[config.mk]
export PLATFORM = ihp-sg13g2
export DESIGN_NAME = alu_wb_buffer
export DESIGN_NICKNAME = d
export VERILOG_FILES = /design/src/rtl/alu_wb_buffer_pkg.sv /design/src/rtl/alu_wb_buffer_wb_fifo_mem.sv /design/src/rtl/alu_wb_buffer.sv
export SDC_FILE = /design/constraint.sdc
export NUM_CORES = 1
export LEC_CHECK = 0
export ABC_AREA = 0
export BUFFER_PORTS_ARGS = -buffer_cell sg13g2_buf_2
export CAP_MARGIN = 0
export CORE_ASPECT_RATIO = 0.6
export CORE_MARGIN = 22
export CORE_UTILIZATION = 45
export CTS_BUF_LIST = sg13g2_buf_4 sg13g2_buf_8
export DETAILED_ROUTE_END_ITERATION = 10
export PLACE_DENSITY = 0.66
export SYNTH_ARGS = -nofsm -noshare
export SYNTH_HDL_FRONTEND = slang
export SYNTH_HIERARCHICAL = 1
export SYNTH_SLANG_ARGS = --single-unit
[constraint.sdc]
create_clock -name clk -period 1.9 [get_ports clk]
set_input_delay 0.095 -clock clk [delete_from_list [all_inputs] [get_ports clk]]
set_output_delay 0.095 -clock clk [all_outputs]
set_load 0.005 [all_outputs]
[src/rtl/alu_wb_buffer_pkg.sv]
// Shared constants for the ALU / writeback buffer / register-file path.
// Flag bit positions are common to alu, alu_wb_buffer and reg_file.
package alu_wb_buffer_pkg;

    localparam int DATA_WIDTH     = 32;
    localparam int REG_ADDR_WIDTH = 5;

    localparam int FLAG_ZERO  = 0;
    localparam int FLAG_CARRY = 1;
    localparam int FLAG_OVF   = 2;
    localparam int FLAG_W     = 3;

endpackage

[src/rtl/alu_wb_buffer_wb_fifo_mem.sv]
// Entry storage for the writeback buffer.
// Synchronous write, asynchronous read, no reset on contents.
module wb_fifo_mem
    import alu_wb_buffer_pkg::*;
#(
    parameter int WIDTH = 41,
    parameter int DEPTH = 4,
    parameter int PTR_W = $clog2(DEPTH)
) (
    input  logic             clk,
    input  logic             we,
    input  logic [PTR_W-1:0] waddr,
    input  logic [WIDTH-1:0] wdata,
    input  logic [PTR_W-1:0] raddr,
    output logic [WIDTH-1:0] rdata
);

    logic [WIDTH-1:0] mem_q [DEPTH];

    // Write the accepted entry into its slot
    always_ff @(posedge clk) begin
        if (we) begin
            mem_q[waddr] <= wdata;
        end
    end

    assign rdata = mem_q[raddr];

endmodule

[src/rtl/alu_wb_buffer.sv]
// ALU result buffer feeding register-file writeback.
// First-word-fall-through FIFO with sticky overflow and occupancy.
module alu_wb_buffer
    import alu_wb_buffer_pkg::*;
#(
    parameter int DATA_WIDTH = alu_wb_buffer_pkg::DATA_WIDTH,
    parameter int ADDR_WIDTH = alu_wb_buffer_pkg::REG_ADDR_WIDTH,
    parameter int DEPTH      = 4
) (
    input  logic                    clk,
    input  logic                    rst,
    input  logic                    in_valid,
    output logic                    in_ready,
    input  logic [DATA_WIDTH-1:0]   in_result,
    input  logic                    in_zero,
    input  logic                    in_carry,
    input  logic                    in_overflow,
    input  logic [ADDR_WIDTH-1:0]   in_rd,
    input  logic                    in_wen,
    output logic                    out_valid,
    input  logic                    out_ready,
    output logic [DATA_WIDTH-1:0]   out_result,
    output logic [ADDR_WIDTH-1:0]   out_rd,
    output logic                    out_wen,
    output logic [2:0]              out_flags,
    output logic                    sticky_ovf,
    input  logic                    sticky_clr,
    output logic [$clog2(DEPTH):0]  occupancy
);

    localparam int PTR_W   = $clog2(DEPTH);
    localparam int CNT_W   = PTR_W + 1;
    localparam int ENT_W   = DATA_WIDTH + ADDR_WIDTH + 4;
    localparam int FLG_LSB = DATA_WIDTH;
    localparam int RD_LSB  = DATA_WIDTH + 3;
    localparam int WEN_BIT = DATA_WIDTH + 3 + ADDR_WIDTH;

    localparam logic [CNT_W-1:0] FULL_CNT = CNT_W'(DEPTH);

    logic [PTR_W-1:0] wr_ptr_q, wr_ptr_d;
    logic [PTR_W-1:0] rd_ptr_q, rd_ptr_d;
    logic [CNT_W-1:0] occ_q, occ_d;
    logic             sticky_q, sticky_d;

    logic             push;
    logic             pop;
    logic [ENT_W-1:0] wr_entry;
    logic [ENT_W-1:0] head;
    logic             head_wen;

    assign in_ready  = (occ_q != FULL_CNT);
    assign out_valid = (occ_q != '0);
    assign push      = in_valid & in_ready;
    assign pop       = out_valid & out_ready;

    assign wr_entry = {in_wen, in_rd, in_overflow,
                       in_carry, in_zero, in_result};

    wb_fifo_mem #(
        .WIDTH (ENT_W),
        .DEPTH (DEPTH),
        .PTR_W (PTR_W)
    ) u_mem (
        .clk   (clk),
        .we    (push),
        .waddr (wr_ptr_q),
        .wdata (wr_entry),
        .raddr (rd_ptr_q),
        .rdata (head)
    );

    // Head entry fields; x0 and an empty buffer never write
    always_comb begin
        out_result = head[DATA_WIDTH-1:0];
        out_rd     = head[RD_LSB +: ADDR_WIDTH];
        head_wen   = head[WEN_BIT];
        out_flags  = '0;
        out_flags[FLAG_ZERO]  = head[FLG_LSB + FLAG_ZERO];
        out_flags[FLAG_CARRY] = head[FLG_LSB + FLAG_CARRY];
        out_flags[FLAG_OVF]   = head[FLG_LSB + FLAG_OVF];
        out_wen = out_valid & head_wen & (out_rd != '0);
    end

    assign sticky_ovf = sticky_q;
    assign occupancy  = occ_q;

    // Next pointers, occupancy and sticky overflow
    always_comb begin
        wr_ptr_d = wr_ptr_q;
        rd_ptr_d = rd_ptr_q;
        occ_d    = occ_q;
        if (push) begin
            wr_ptr_d = wr_ptr_q + PTR_W'(1);
        end
        if (pop) begin
            rd_ptr_d = rd_ptr_q + PTR_W'(1);
        end
        unique case ({push, pop})
            2'b10:   occ_d = occ_q + CNT_W'(1);
            2'b01:   occ_d = occ_q - CNT_W'(1);
            default: occ_d = occ_q;
        endcase
        sticky_d = (sticky_q & ~sticky_clr) | (push & in_overflow);
    end

    // Control state registers; reset drops all entries
    always_ff @(posedge clk) begin
        if (rst) begin
            wr_ptr_q <= '0;
            rd_ptr_q <= '0;
            occ_q    <= '0;
            sticky_q <= 1'b0;
        end else begin
            wr_ptr_q <= wr_ptr_d;
            rd_ptr_q <= rd_ptr_d;
            occ_q    <= occ_d;
            sticky_q <= sticky_d;
        end
    end

endmodule
[ihp-sg13g2_excerpts/config.mk]
# Some lines of ihp-sg13g2/config.mk
# A value set with ?= is a default, which the design's own settings replace.
export DONT_USE_CELLS += \
sg13g2_lgcp_1 \
sg13g2_sighold \
sg13g2_slgcp_1 \
sg13g2_dfrbp_2
export IO_PLACER_V ?= Metal2
export IO_PLACER_H ?= Metal3
export CORE_MARGIN ?= 17.5
export PLACE_DENSITY ?= 0.65
export MIN_ROUTING_LAYER    ?= Metal2
export MAX_ROUTING_LAYER    ?= Metal5
[ihp-sg13g2_excerpts/tech.lef]
# Some lines of ihp-sg13g2/lef/sg13g2_tech.lef
LAYER Metal1
  TYPE ROUTING ;
  DIRECTION HORIZONTAL ;
  PITCH 0.42 ;
  WIDTH 0.16 ;
END Metal1
LAYER Metal2
  TYPE ROUTING ;
  DIRECTION VERTICAL ;
  PITCH 0.48 ;
  WIDTH 0.20 ;
END Metal2
LAYER Metal3
  TYPE ROUTING ;
  DIRECTION HORIZONTAL ;
  PITCH 0.42 ;
  WIDTH 0.20 ;
END Metal3
LAYER Metal4
  TYPE ROUTING ;
  DIRECTION VERTICAL ;
  PITCH 0.48 ;
  WIDTH 0.20 ;
END Metal4
LAYER Metal5
  TYPE ROUTING ;
  DIRECTION HORIZONTAL ;
  PITCH 0.42 ;
  WIDTH 0.20 ;
END Metal5
# Some lines of ihp-sg13g2/lef/sg13g2_stdcell.lef
SITE CoreSite
  CLASS CORE ;
  SIZE 0.48 BY 3.78 ;
END CoreSite
[ihp-sg13g2_excerpts/setRC.tcl]
# Some lines of ihp-sg13g2/setRC.tcl
# kohm/um and pF/um, for estimates until the routed wires are extracted.
set_layer_rc -layer Metal2 -resistance 2.53519E-03 -capacitance 1.69121E-04
set_layer_rc -layer Metal3 -resistance 1.54329E-03 -capacitance 1.82832E-04
set_layer_rc -layer Metal4 -resistance 6.31424E-04 -capacitance 1.66454E-04
set_layer_rc -layer Metal5 -resistance 6.84051E-04 -capacitance 8.57431E-05
set_wire_rc -signal -resistance 2.07259E-03 -capacitance 1.73072E-04
set_wire_rc -clock -resistance 2.48603E-03 -capacitance 1.44812E-04
[ihp-sg13g2_excerpts/cells.lib]
/* Parts of the Liberty data used for synthesis and timing (excerpt, values as in the source). It
   holds, for a selection of cell families, the type with the most total area after synthesis (run
   1). Some cells of the worst setup path after synthesis (run 1) are included. Delay tables are
   given for some arcs of that path, cut to the rows and columns near its slews and loads. Where
   several tables fit an arc's edges, the slowest sets its delay; tables that set no delay on this
   path are left out. Everything else is left out. */
/* ihp-sg13g2/lib/sg13g2_stdcell_typ_1p20V_25C.lib */
library (sg13g2_stdcell_typ_1p20V_25C) {
  delay_model : table_lookup;
  capacitive_load_unit (1,pf);
  leakage_power_unit : "1pW";
  time_unit : "1ns";
  voltage_unit : "1V";
  nom_temperature : 25;
  nom_voltage : 1.2;
  operating_conditions (sg13g2_stdcell_typ_1p20V_25C) {
    process : 1;
    temperature : 25;
    voltage : 1.2;
  }
  lu_table_template (TIMING_DELAY_7x7ds1) {
    variable_1 : input_net_transition;
    variable_2 : total_output_net_capacitance;
  }
  cell (sg13g2_buf_8) {
    area : 23.5872;
    cell_leakage_power : 692.69;
    pin (X) {
      direction : "output";
      function : "A";
    }
    pin (A) {
      direction : "input";
      capacitance : 0.00856578;
      rise_capacitance : 0.00870885;
      fall_capacitance : 0.00842272;
    }
  }
  cell (sg13g2_dfrbpq_1) {
    area : 48.9888;
    cell_leakage_power : 510.516;
    pin (Q) {
      direction : "output";
      function : "IQ";
      timing () {
        related_pin : "CLK";
        timing_sense : non_unate;
        timing_type : rising_edge;
        cell_rise (TIMING_DELAY_7x7ds1) {
          index_1 ("0.0186, 0.0966");
          index_2 ("0.001, 0.0234");
          values ( \
            "0.156312, 0.221556", \
            "0.193883, 0.259702" \
          );
        }
      }
    }
    pin (CLK) {
      direction : "input";
      capacitance : 0.00276968;
      rise_capacitance : 0.00296935;
      fall_capacitance : 0.00253673;
    }
    pin (D) {
      direction : "input";
      capacitance : 0.00141962;
      rise_capacitance : 0.00140953;
      fall_capacitance : 0.00142972;
    }
    pin (RESET_B) {
      direction : "input";
      capacitance : 0.00508666;
      rise_capacitance : 0.00509659;
      fall_capacitance : 0.00507838;
    }
    ff (IQ,IQN) {
      clear : "RESET_B'";
      clocked_on : "CLK";
      next_state : "D";
    }
  }
  cell (sg13g2_inv_4) {
    area : 10.8864;
    pin (Y) {
      direction : "output";
      function : "!(A)";
      timing () {
        related_pin : "A";
        timing_sense : negative_unate;
        timing_type : combinational;
        cell_fall (TIMING_DELAY_7x7ds1) {
          index_1 ("0.0966, 0.174");
          index_2 ("0.001, 0.0936");
          values ( \
            "0.0319803, 0.117677", \
            "0.0399339, 0.151627" \
          );
        }
      }
    }
    pin (A) {
      direction : "input";
      capacitance : 0.0112211;
      rise_capacitance : 0.0114223;
      fall_capacitance : 0.0110198;
    }
  }
  cell (sg13g2_mux2_1) {
    area : 18.144;
    cell_leakage_power : 246.339;
    pin (X) {
      direction : "output";
      function : "(!S*A0)+(S*A1)";
      timing () {
        related_pin : "S";
        timing_sense : negative_unate;
        timing_type : combinational;
        when : "(A0 * !A1)";
        cell_fall (TIMING_DELAY_7x7ds1) {
          index_1 ("0.0186, 0.0966");
          index_2 ("0.001, 0.0234, 0.039");
          values ( \
            "0.138607, 0.204684, 0.240811", \
            "0.171992, 0.237997, 0.274246" \
          );
        }
      }
    }
    pin (A0) {
      direction : "input";
      capacitance : 0.00278055;
      rise_capacitance : 0.00282301;
      fall_capacitance : 0.00273808;
    }
    pin (A1) {
      direction : "input";
      capacitance : 0.00288461;
      rise_capacitance : 0.0029269;
      fall_capacitance : 0.00284232;
    }
    pin (S) {
      direction : "input";
      capacitance : 0.00505031;
      rise_capacitance : 0.00509659;
      fall_capacitance : 0.00500403;
    }
  }
  cell (sg13g2_nor2_2) {
    area : 10.8864;
    pin (Y) {
      direction : "output";
      function : "!(A+B)";
      timing () {
        related_pin : "A";
        timing_sense : negative_unate;
        timing_type : combinational;
        cell_fall (TIMING_DELAY_7x7ds1) {
          index_1 ("0.0186, 0.0966");
          index_2 ("0.001, 0.0234");
          values ( \
            "0.0236448, 0.0508169", \
            "0.0488899, 0.091966" \
          );
        }
      }
    }
    pin (A) {
      direction : "input";
      capacitance : 0.00580332;
      rise_capacitance : 0.0057576;
      fall_capacitance : 0.00584904;
    }
    pin (B) {
      direction : "input";
      capacitance : 0.00560432;
      rise_capacitance : 0.00575112;
      fall_capacitance : 0.00545751;
    }
  }
  cell (sg13g2_nor3_2) {
    area : 16.3296;
    cell_leakage_power : 185.71;
    pin (Y) {
      direction : "output";
      function : "!(A+B+C)";
    }
    pin (A) {
      direction : "input";
      capacitance : 0.00575969;
      rise_capacitance : 0.00569391;
      fall_capacitance : 0.00582547;
    }
    pin (B) {
      direction : "input";
      capacitance : 0.0057518;
      rise_capacitance : 0.00575015;
      fall_capacitance : 0.00575344;
    }
    pin (C) {
      direction : "input";
      capacitance : 0.00557185;
      rise_capacitance : 0.00574315;
      fall_capacitance : 0.00540054;
    }
  }
}
* Word level (Yosys, flattened, before mapping)
Memory sizes are Yosys's and may differ from the RTL's. A register that Yosys moved wholly into a read port is not among the register bits.
Cells that the tools add are included.
** Storage, ports and cells
- Register bits after elaboration :: 8
- Memory bits (writable) :: 164
- Bits of input ports :: 46
- Output and inout port bits :: 47
- Word-level logic and storage cells :: 28
- Memories :: 1
** Memories
- u_mem.mem_q :: depth 4, width 41, rd ports 1, clocked after memory_dff 1, write ports 1, RTL line alu_wb_buffer_wb_fifo_mem.sv:18 : logic [WIDTH-1:0] mem_q [DEPTH];
** Cells by class
- Add/subtract/negate cells :: 4
- Equal/unequal tests :: 3
- Muxes and demuxes :: 5
- Bitwise operators :: 8
- Reductions and logical operators :: 3
** Operator list (count)
- 1-bit AND :: 6
- 3-bit one-hot mux with 2 select lines :: 1
- 5-bit nonzero test :: 1
- 2-bit by 1-bit adder with 2-bit output (second input constant) :: 2
- 2-bit 2-to-1 mux :: 2
- 3-bit by 1-bit adder with 3-bit output (second input constant) :: 1
- 3-bit inequality test (second input constant) :: 1
- 3-bit nonzero test :: 1
- 3-bit by 1-bit subtractor with 3-bit output (second input constant) :: 1
- 2-bit by 1-bit == test with 1-bit output (second input constant) :: 1
- 2-bit == test (second input constant) :: 1
- 1-bit 2-to-1 mux :: 2
- 2-bit nonzero test :: 1
- 1-bit inverter :: 1
- 1-bit bitwise OR :: 1

* Logic depth before layout (Yosys ltp)
Gate-level depths: netlist (run 1).
- Word-level depth :: 4
- Gate-level depth with buffers :: 7
- Mapped depth without buffers :: 5

* Cells and area by module
Netlist (run 1), hierarchy kept.
** Modules (own cells, without submodules)
- wb_fifo_mem :: instances 1, cells each 404, area an instance 13032.8 um2
- alu_wb_buffer :: instances 1, cells each 63, area an instance 1016.1 um2

* Least setup slack after synthesis (run 1)
Ideal clock, no wire load.
- Path kind :: register to register
- Start point :: register occ_q[0] (netlist: occupancy[0])
- End point :: memory u_mem.mem_q[0][0]
- Setup time :: 0.122 ns
- Arrival time :: 1.102 ns
- Data required time :: 1.778 ns
- Path slack :: 0.676 ns
- Cell stages (with the launch flop) :: 8
- Buffers on the path :: 2
- Clock period less this slack :: 1.224 ns
- Path through :: dfrbpq_1 buf_16 nor2_2 a21oi_2 inv_4 nor3_2 buf_8 mux2_1
** Between the ends
- Longest elaborated chain between the ends :: 4
** Ends and longest elaborated chain
- start, declared :: RTL line alu_wb_buffer.sv:42 : logic [CNT_W-1:0] occ_q, occ_d;
- start signal, assigned :: RTL line alu_wb_buffer.sv:111 : occ_q <= '0;
- start signal, assigned :: RTL line alu_wb_buffer.sv:116 : occ_q <= occ_d;
- 3-bit inequality test :: RTL line alu_wb_buffer.sv:51 : assign in_ready = (occ_q != FULL_CNT);
- 1-bit AND :: RTL line alu_wb_buffer.sv:53 : assign push = in_valid & in_ready;
- net push :: RTL line alu_wb_buffer.sv:45 : logic push;
- 1-bit 2-to-1 mux :: RTL line alu_wb_buffer_wb_fifo_mem.sv:22 : if (we) begin
- 1-bit 2-to-1 mux (implied by the code) :: RTL line alu_wb_buffer_wb_fifo_mem.sv:23 : mem_q[waddr] <= wdata;
- end, declared :: RTL line alu_wb_buffer_wb_fifo_mem.sv:18
The timed path passes the listed nets, and every way through them passes these cells.

* Use of the excerpt's cells after synthesis (run 1)
** Cells by type
- dfrbpq_1 :: count 172, area 8426.1 um2
- mux2_1 :: count 164, area 2975.6 um2
- buf_8 :: count 8, area 188.7 um2
- nor3_2 :: count 3, area 49.0 um2
- inv_4 :: count 2, area 21.8 um2
- nor2_2 :: count 1, area 10.9 um2
- types not in the excerpt (27) :: count 117, area 2376.9 um2
- total :: count 467, area 14048.9 um2

* Slew, load and delay along the worst setup path after synthesis (run 1)
Ideal clock, no wire load.
** Launch
- Path kind :: register to register
- Clock arrival at the launching flip-flop :: 0.0000 ns
** Arcs
- dfrbpq_1 :: timing arc CLK to Q, edges rise to rise, input transition 0.0000 ns, fanout 2, load capacitance 0.0223 pF, arc delay 0.2094 ns, arrival at the output 0.2094 ns
- buf_16 :: timing arc A to X, edges rise to rise, input transition 0.0990 ns, fanout 10, load capacitance 0.0346 pF, arc delay 0.1012 ns, arrival at the output 0.3105 ns
- nor2_2 :: timing arc A to Y, edges rise to fall, input transition 0.0262 ns, fanout 4, load capacitance 0.0147 pF, arc delay 0.0437 ns, arrival at the output 0.3542 ns
- a21oi_2 :: timing arc A2 to Y, edges fall to rise, input transition 0.0538 ns, fanout 5, load capacitance 0.0251 pF, arc delay 0.1355 ns, arrival at the output 0.4897 ns
- inv_4 :: timing arc A to Y, edges rise to fall, input transition 0.1298 ns, fanout 2, load capacitance 0.0116 pF, arc delay 0.0465 ns, arrival at the output 0.5362 ns
- nor3_2 :: timing arc A to Y, edges fall to rise, input transition 0.0326 ns, fanout 5, load capacitance 0.0399 pF, arc delay 0.2486 ns, arrival at the output 0.7849 ns
- buf_8 :: timing arc A to X, edges rise to rise, input transition 0.2814 ns, fanout 10, load capacitance 0.0510 pF, arc delay 0.1641 ns, arrival at the output 0.9490 ns
- mux2_1 :: timing arc S to X, edges rise to fall, input transition 0.0492 ns, fanout 1, load capacitance 0.0014 pF, arc delay 0.1530 ns, arrival at the output 1.1020 ns
** At the end point
- Arrival time :: 1.1020 ns
- Data required time :: 1.7784 ns
- Path slack :: 0.6764 ns

==> results of run 1 <==
==> state kept, by name, summed over array words and instances (netlist names) <==
name,count
u_mem/mem_q,164
occupancy,3
rd_ptr_q,2
wr_ptr_q,2
sticky_ovf,1
==> final timing paths <==
check	cells past startpoint	end	slack [ns]
max	4	out_result[21]	0.21
min reg2reg	1	u_mem/mem_q[0][25]	0.32
max reg2reg	5	u_mem/mem_q[3][17]	0.45
min	2	u_mem/mem_q[1][16]	0.02
==> routing by layer <==
metal   track usage (%)  up-vias
Metal5                0        -
Metal4                0        0
Metal3             10.7       54
Metal2             17.6     2113
Metal1                -     2511
==> per-stage QoR <==
stage               cells  hold WS (ns)  worst slack (ns)
finish                852        0.0225             0.215
global route          852       0.00154             0.110
CTS                   851       0.00399             0.173
detailed placement    750         0.269             0.429
global placement      750         0.281             0.454
floorplan             637         0.224             0.676
==> Yosys cell counts <==
master,number
dfrbpq_1,172
mux2_1,164
mux4_1,41
buf_1,9
buf_2,8
buf_8,8
a21oi_1,5
nand2_1,5
nor2b_1,5
buf_4,4
inv_1,4
nand2b_1,4
nor2_1,4
nand3_1,3
nor3_2,3
o21ai_1,3
a21o_1,2
a221oi_1,2
buf_16,2
inv_4,2
mux2_2,2
nand3b_1,2
nor4_1,2
tiehi,2
a21oi_2,1
and2_2,1
and3_1,1
and4_1,1
and4_2,1
nor2_2,1
nor2b_2,1
nor3_1,1
or3_1,1
==> cell type report <==
type | instances | area, sq um | share of cell area (%)
clock inverter | 12 | 65.3 | 0.364
timing repair buffer | 185 | 1890 | 10.6
clock buffer | 49 | 1160 | 6.45
tie | 172 | 1250 | 6.96
inverter | 6 | 43.5 | 0.243
multi-input combinational | 256 | 5090 | 28.4
sequential | 172 | 8430 | 47.0
==> where the power goes <==
group          switching (mW)  internal [mW]  total, mW
combinational           0.449          0.914       1.36
sequential              0.363           6.26       6.62
clock                    1.08           1.91       2.98
==> cells by family after synthesis <==
group | share of synthesized area (%)
AOI/OAI and AO/OA | 1.01
buffers and inverters | 3.69
DFF | 60.0
muxes | 32.6
other | 0.103
and+or+nand+nor | 2.63
==> metrics, run 1 <==
YS warnings 4; Worst Skew about 0.0055 ns; grt total ovfl 0; Total Power 11.0 mW; ANT cells 0; most used cell, CP buf_2; Area Growth Syn to Fin 27.6%; global router's overall resource usage 6.92%; max cap viols 0; Post-Syn Area per Cell ~30 sq um; Tmin final 1.69 ns; DR iter-0 viols 165; synthesized area 14000 sq um; Critical R2R Launch occupancy[0]; setup_tns 0 ns; post-synth cell types 33; Critical Path AT around 1.6 ns; area share of the largest cell type after synthesis 60.0%; crit-path cells buf_2 > buf_1 > mux4_1 > buf_2; first-pass GRT wire length ~39000 microns; die height between 150 and 200 microns; headroom to the max-slew limit a little over four fifths; Hold-fix buffers, CTS 40; RSZ-0062 raised after global routing false; Max VDD drop roughly 4.6 mV; Top Layer Used Metal4; initial antenna violation count 0; most frequent cells in the layout 172 x dfrbpq_1, 172 x tiehi, 164 x mux2_1, 99 x buf_2, 49 x buf_8; Worst EP required 1.80 ns; synthesis-stage register bit count 172; Metal3 wire length approximately 11000 microns; max-slew violations 0; Seq/Total Area, Yosys about three fifths; Worst setup SP type flop; delay-heaviest family, CP buffers and inverters; worst slew pin tran 0.412 ns; Worst Hold Class in2reg; Clock Latency Late Sink about 0.3 ns; PortBufs 92; Buf/Inv on CP 3; drt total wl ~25000 microns; Tapcells 0; Clock Pin Slew Worst Setup and Hold Paths 0.03 ns; Top Ports 93; Core Area slightly above 30000 sq um; Resized cells post-CTS 0; Die ar. between 40000 and 50000 sq um; Metal4 routed WL 271 microns; vias per cell between 5 and 6; max-fanout violation count 1; Lkg Pwr 956 nW; area leader, netlist dfrbpq_1; gpl congestion ~0.49; post-route cell area around 18000 sq um; Starting Density 45.3%; Final Setup Violations 0; critical path capture point type output port; crit path kind reg2out; clk root buf buf_8; DRT antenna net count 0; cells after synthesis approximately 470; Period Utilization, post-route 88.7%; WL/cell just under 30 microns; status finished, violations left; worst-case clock buffer depth 3; postcts setup bufs 0; Max FO, Critical Path 7; std cell rows 36; failing checks max-fanout violations; Power Density 612 nW/um^2; fillers about 1500; Worst Setup SP rd_ptr_q[0]; DIE WIDTH ~270 microns; total CTS buffers 49; slowest stage delay, CP ~0.34 ns; ranking of synthesized cells by area dfrbpq_1 60%, mux2_1 21%, mux4_1 11%; routed length on Metal2 14100 microns; critical path's slowest cell dfrbpq_1; DPL Wire Length around 19000 microns; DR vias ~4700; CTS tree built; H-tree Lvls 5; final core occ roughly 58%; min-delay src in_result[16]; vias in the first global route ~5400; first-pass detailed-route iteration total 4; final hold violation count 0; Layout Nets about 890; DR DRC count 0; Area after DPL between 15000 and 20000 sq um; Achievable Freq 593 MHz; pin count of the biggest net entering global routing 17; clock sink count about 170; fraction of layout cells with a size suffix above 1 between 10% and 20%
Power figures use the tool's default switching activity.
==> run 2: changes to the inputs <==
--- a/config.mk
+++ b/config.mk
@@ -13,6 +13,7 @@
 export CORE_UTILIZATION = 45
 export CTS_BUF_LIST = sg13g2_buf_4 sg13g2_buf_8
 export DETAILED_ROUTE_END_ITERATION = 10
+export GPL_TIMING_DRIVEN = 0
 export PLACE_DENSITY = 0.66
 export SYNTH_ARGS = -nofsm -noshare
 export SYNTH_HDL_FRONTEND = slang
==> metrics, run 2 (synthesis gave the netlist of run 1 again) <==
initial antenna violation count 0 (unchanged); DIE WIDTH 272 microns (unchanged); CTS tree built; DPL Wire Length 19300 microns (+2.9%); clock sink count 172 (unchanged); Clock Latency Late Sink 0.31 ns (about the same); DR DRC count 0 (unchanged); global router's overall resource usage 7.11% (+0.19 points); DR vias 4792 (+2.4%); max-slew violations 0 (unchanged); Die ar. 49200 sq um (unchanged); first-pass GRT wire length 40000 microns (+2.6%); crit path kind reg2reg; crit-path cells buf_16 > buf_1 > nor2_2 > a21oi_2 > nand3_1 > buf_1 > buf_2 > buf_1 > mux2_1; clk root buf buf_8; Lkg Pwr 944 nW (-1.3%); Tmin final 1.78 ns (+0.0913 ns); Achievable Freq 563 MHz (-5.1%); worst setup margin 0.124 ns (-0.0913 ns); Layout Nets 900 (+1.4%); Worst EP required 2.08 ns (+0.28 ns); worst-case clock buffer depth 3 (unchanged); Power Density 603 nW/um^2 (-1.4%); Largest register FFs 164 (unchanged); vias per cell 5.55 (+1.0%); DP Worst Slack -0.106 ns (-0.535 ns); failing checks max-fanout violations; Core Area 31000 sq um (unchanged); Tapcells 0 (unchanged); Critical Path AT 1.96 ns (+0.37 ns); gpl congestion 0.488 (-0.59%); first-pass detailed-route iteration total 4 (unchanged); Max FO, Critical Path 8 (+1); status finished, violations left; Max VDD drop 10.6 mV (+130%); Top Ports 93 (unchanged); critical path capture point type flop; PortBufs 91 (-1.1%); GR Util Metal2 17.4% (-0.22 points); die height 181 microns (unchanged); Metal4 Track Usage GR 0% (unchanged); WL/cell 30.0 microns (+2.1%); Starting Density 45.3% (unchanged); GR peak layer Metal2; Period Utilization, post-route 93.5% (+4.8 points); worst slew pin tran 0.430 ns (+0.0181 ns); Buf/Inv on CP 5 (+2); headroom to the max-slew limit 82.8% (-0.72 points); grt total ovfl 0 (unchanged); vias in the first global route 5431 (+0.13%); Worst Skew 0.00647 ns (+0.000959 ns); slowest stage delay, CP 0.27 ns (-0.07 ns); Final Setup Violations 0 (unchanged); delay-heaviest family, CP buffers and inverters; Worst Hold Class in2reg; Area Growth Syn to Fin 30.3%; DR iter-0 viols 129 (-22%); fraction of layout cells with a size suffix above 1 21.1% (+2.3 points); post-placement cell count 757 (+0.93%); Clock Pin Slew Worst Setup and Hold Paths 0.03 ns (about the same); most used cell, CP buf_1; Biggest register u_mem/mem_q; critical path's slowest cell buf_1; RSZ-0062 raised after global routing false; drt total wl 26000 microns (+3.6%); DRT antenna net count 0 (unchanged); max cap viols 0 (unchanged); GR Layer Usage Metal3 11.6% (+0.86 points); max-fanout violation count 1 (unchanged); std cell rows 36 (unchanged); ANT cells 0 (unchanged); Final Instance Count excl. Fillers 864 (+1.4%); Worst setup SP type flop; total CTS buffers 49 (unchanged); final hold violation count 0 (unchanged); H-tree Lvls 5 (unchanged); pin count of the biggest net entering global routing 17 (unchanged); final core occ 59.0% (+1.2 points); most frequent cells in the layout 172 x dfrbpq_1, 172 x tiehi, 164 x mux2_1, 104 x buf_2, 58 x buf_8; setup_tns 0 ns (unchanged)
[run 2: cell types whose count changed in the layout (fill, tap and decap cells not counted)]
cell,change
buf_1,-12
buf_8,+9
buf_4,+6
buf_2,+5
buf_16,+2
dlygate4sd3_1,+2
[run 2: worst paths after layout]
kind	startpoint	to	slack, ns	depth (start not counted)
max reg2reg	occupancy[0]	u_mem/mem_q[2][7]	0.12	9
min reg2reg	u_mem/mem_q[0][24]	u_mem/mem_q[0][24]	0.31	1
max	occupancy[0]	u_mem/mem_q[2][7]	0.12	9
min	in_overflow	u_mem/mem_q[3][34]	0.04	2
[run 2: worst reg2reg max path: stages, from the launching register on]
cell and delay, ns:
dfrbpq_1 0.21, buf_16 0.09, buf_1 0.16, nor2_2 0.15
a21oi_2 0.16, nand3_1 0.06, buf_1 0.17, buf_2 0.16
buf_1 0.27, mux2_1 0.23
[run 2: power breakdown]
group | internal (mW) | switching [mW]
Combinational | 0.960 | 0.466
Sequential | 6.26 | 0.360
Clock | 1.91 | 1.09
Total | 9.12 | 1.92
[run 2: layout make-up]
class                           count  area [sq um]
Buffer                             31           483
Clock buffer                       49          1160
Clock inverter                     12          65.3
Fill cell                        1507         12700
Inverter                            6          43.5
Multi-Input combinational cell    256          5090
Sequential cell                   172          8430
Tie cell                          172          1250
Timing Repair Buffer              166          1790
[run 2: metal layers]
| layer | share of wire (%) | wire length (microns) |
|---|---|---|
| Metal5 | 0 | 0 |
| Metal4 | 0.66 | 171 |
| Metal3 | 44 | 11400 |
| Metal2 | 55 | 14400 |
[run 2: through the flow]
step / power (mW) / cell area, sq um / hold slack (ns)
6_report: 11.0 / 18300 / 0.0408
5_1_grt: 11.4 / 18300 / 0.0266
4_1_cts: 11.1 / 18300 / 0.00231
3_5_place_dp: 8.02 / 16300 / 0.292
3_3_place_gp: 7.91 / 16100 / 0.294
2_1_floorplan: 7.49 / 15300 / 0.224
[run 2: repair_timing]
item / 4_1_cts / 5_1_grt
setup buffers: 3 / 0
gates resized for setup: 3 / 4
hold buffers: 41 / 2
pin swaps: 2 / 0
endpoints found under the hold margin: 122 / 2
setup endpoints to repair: 66 / 9
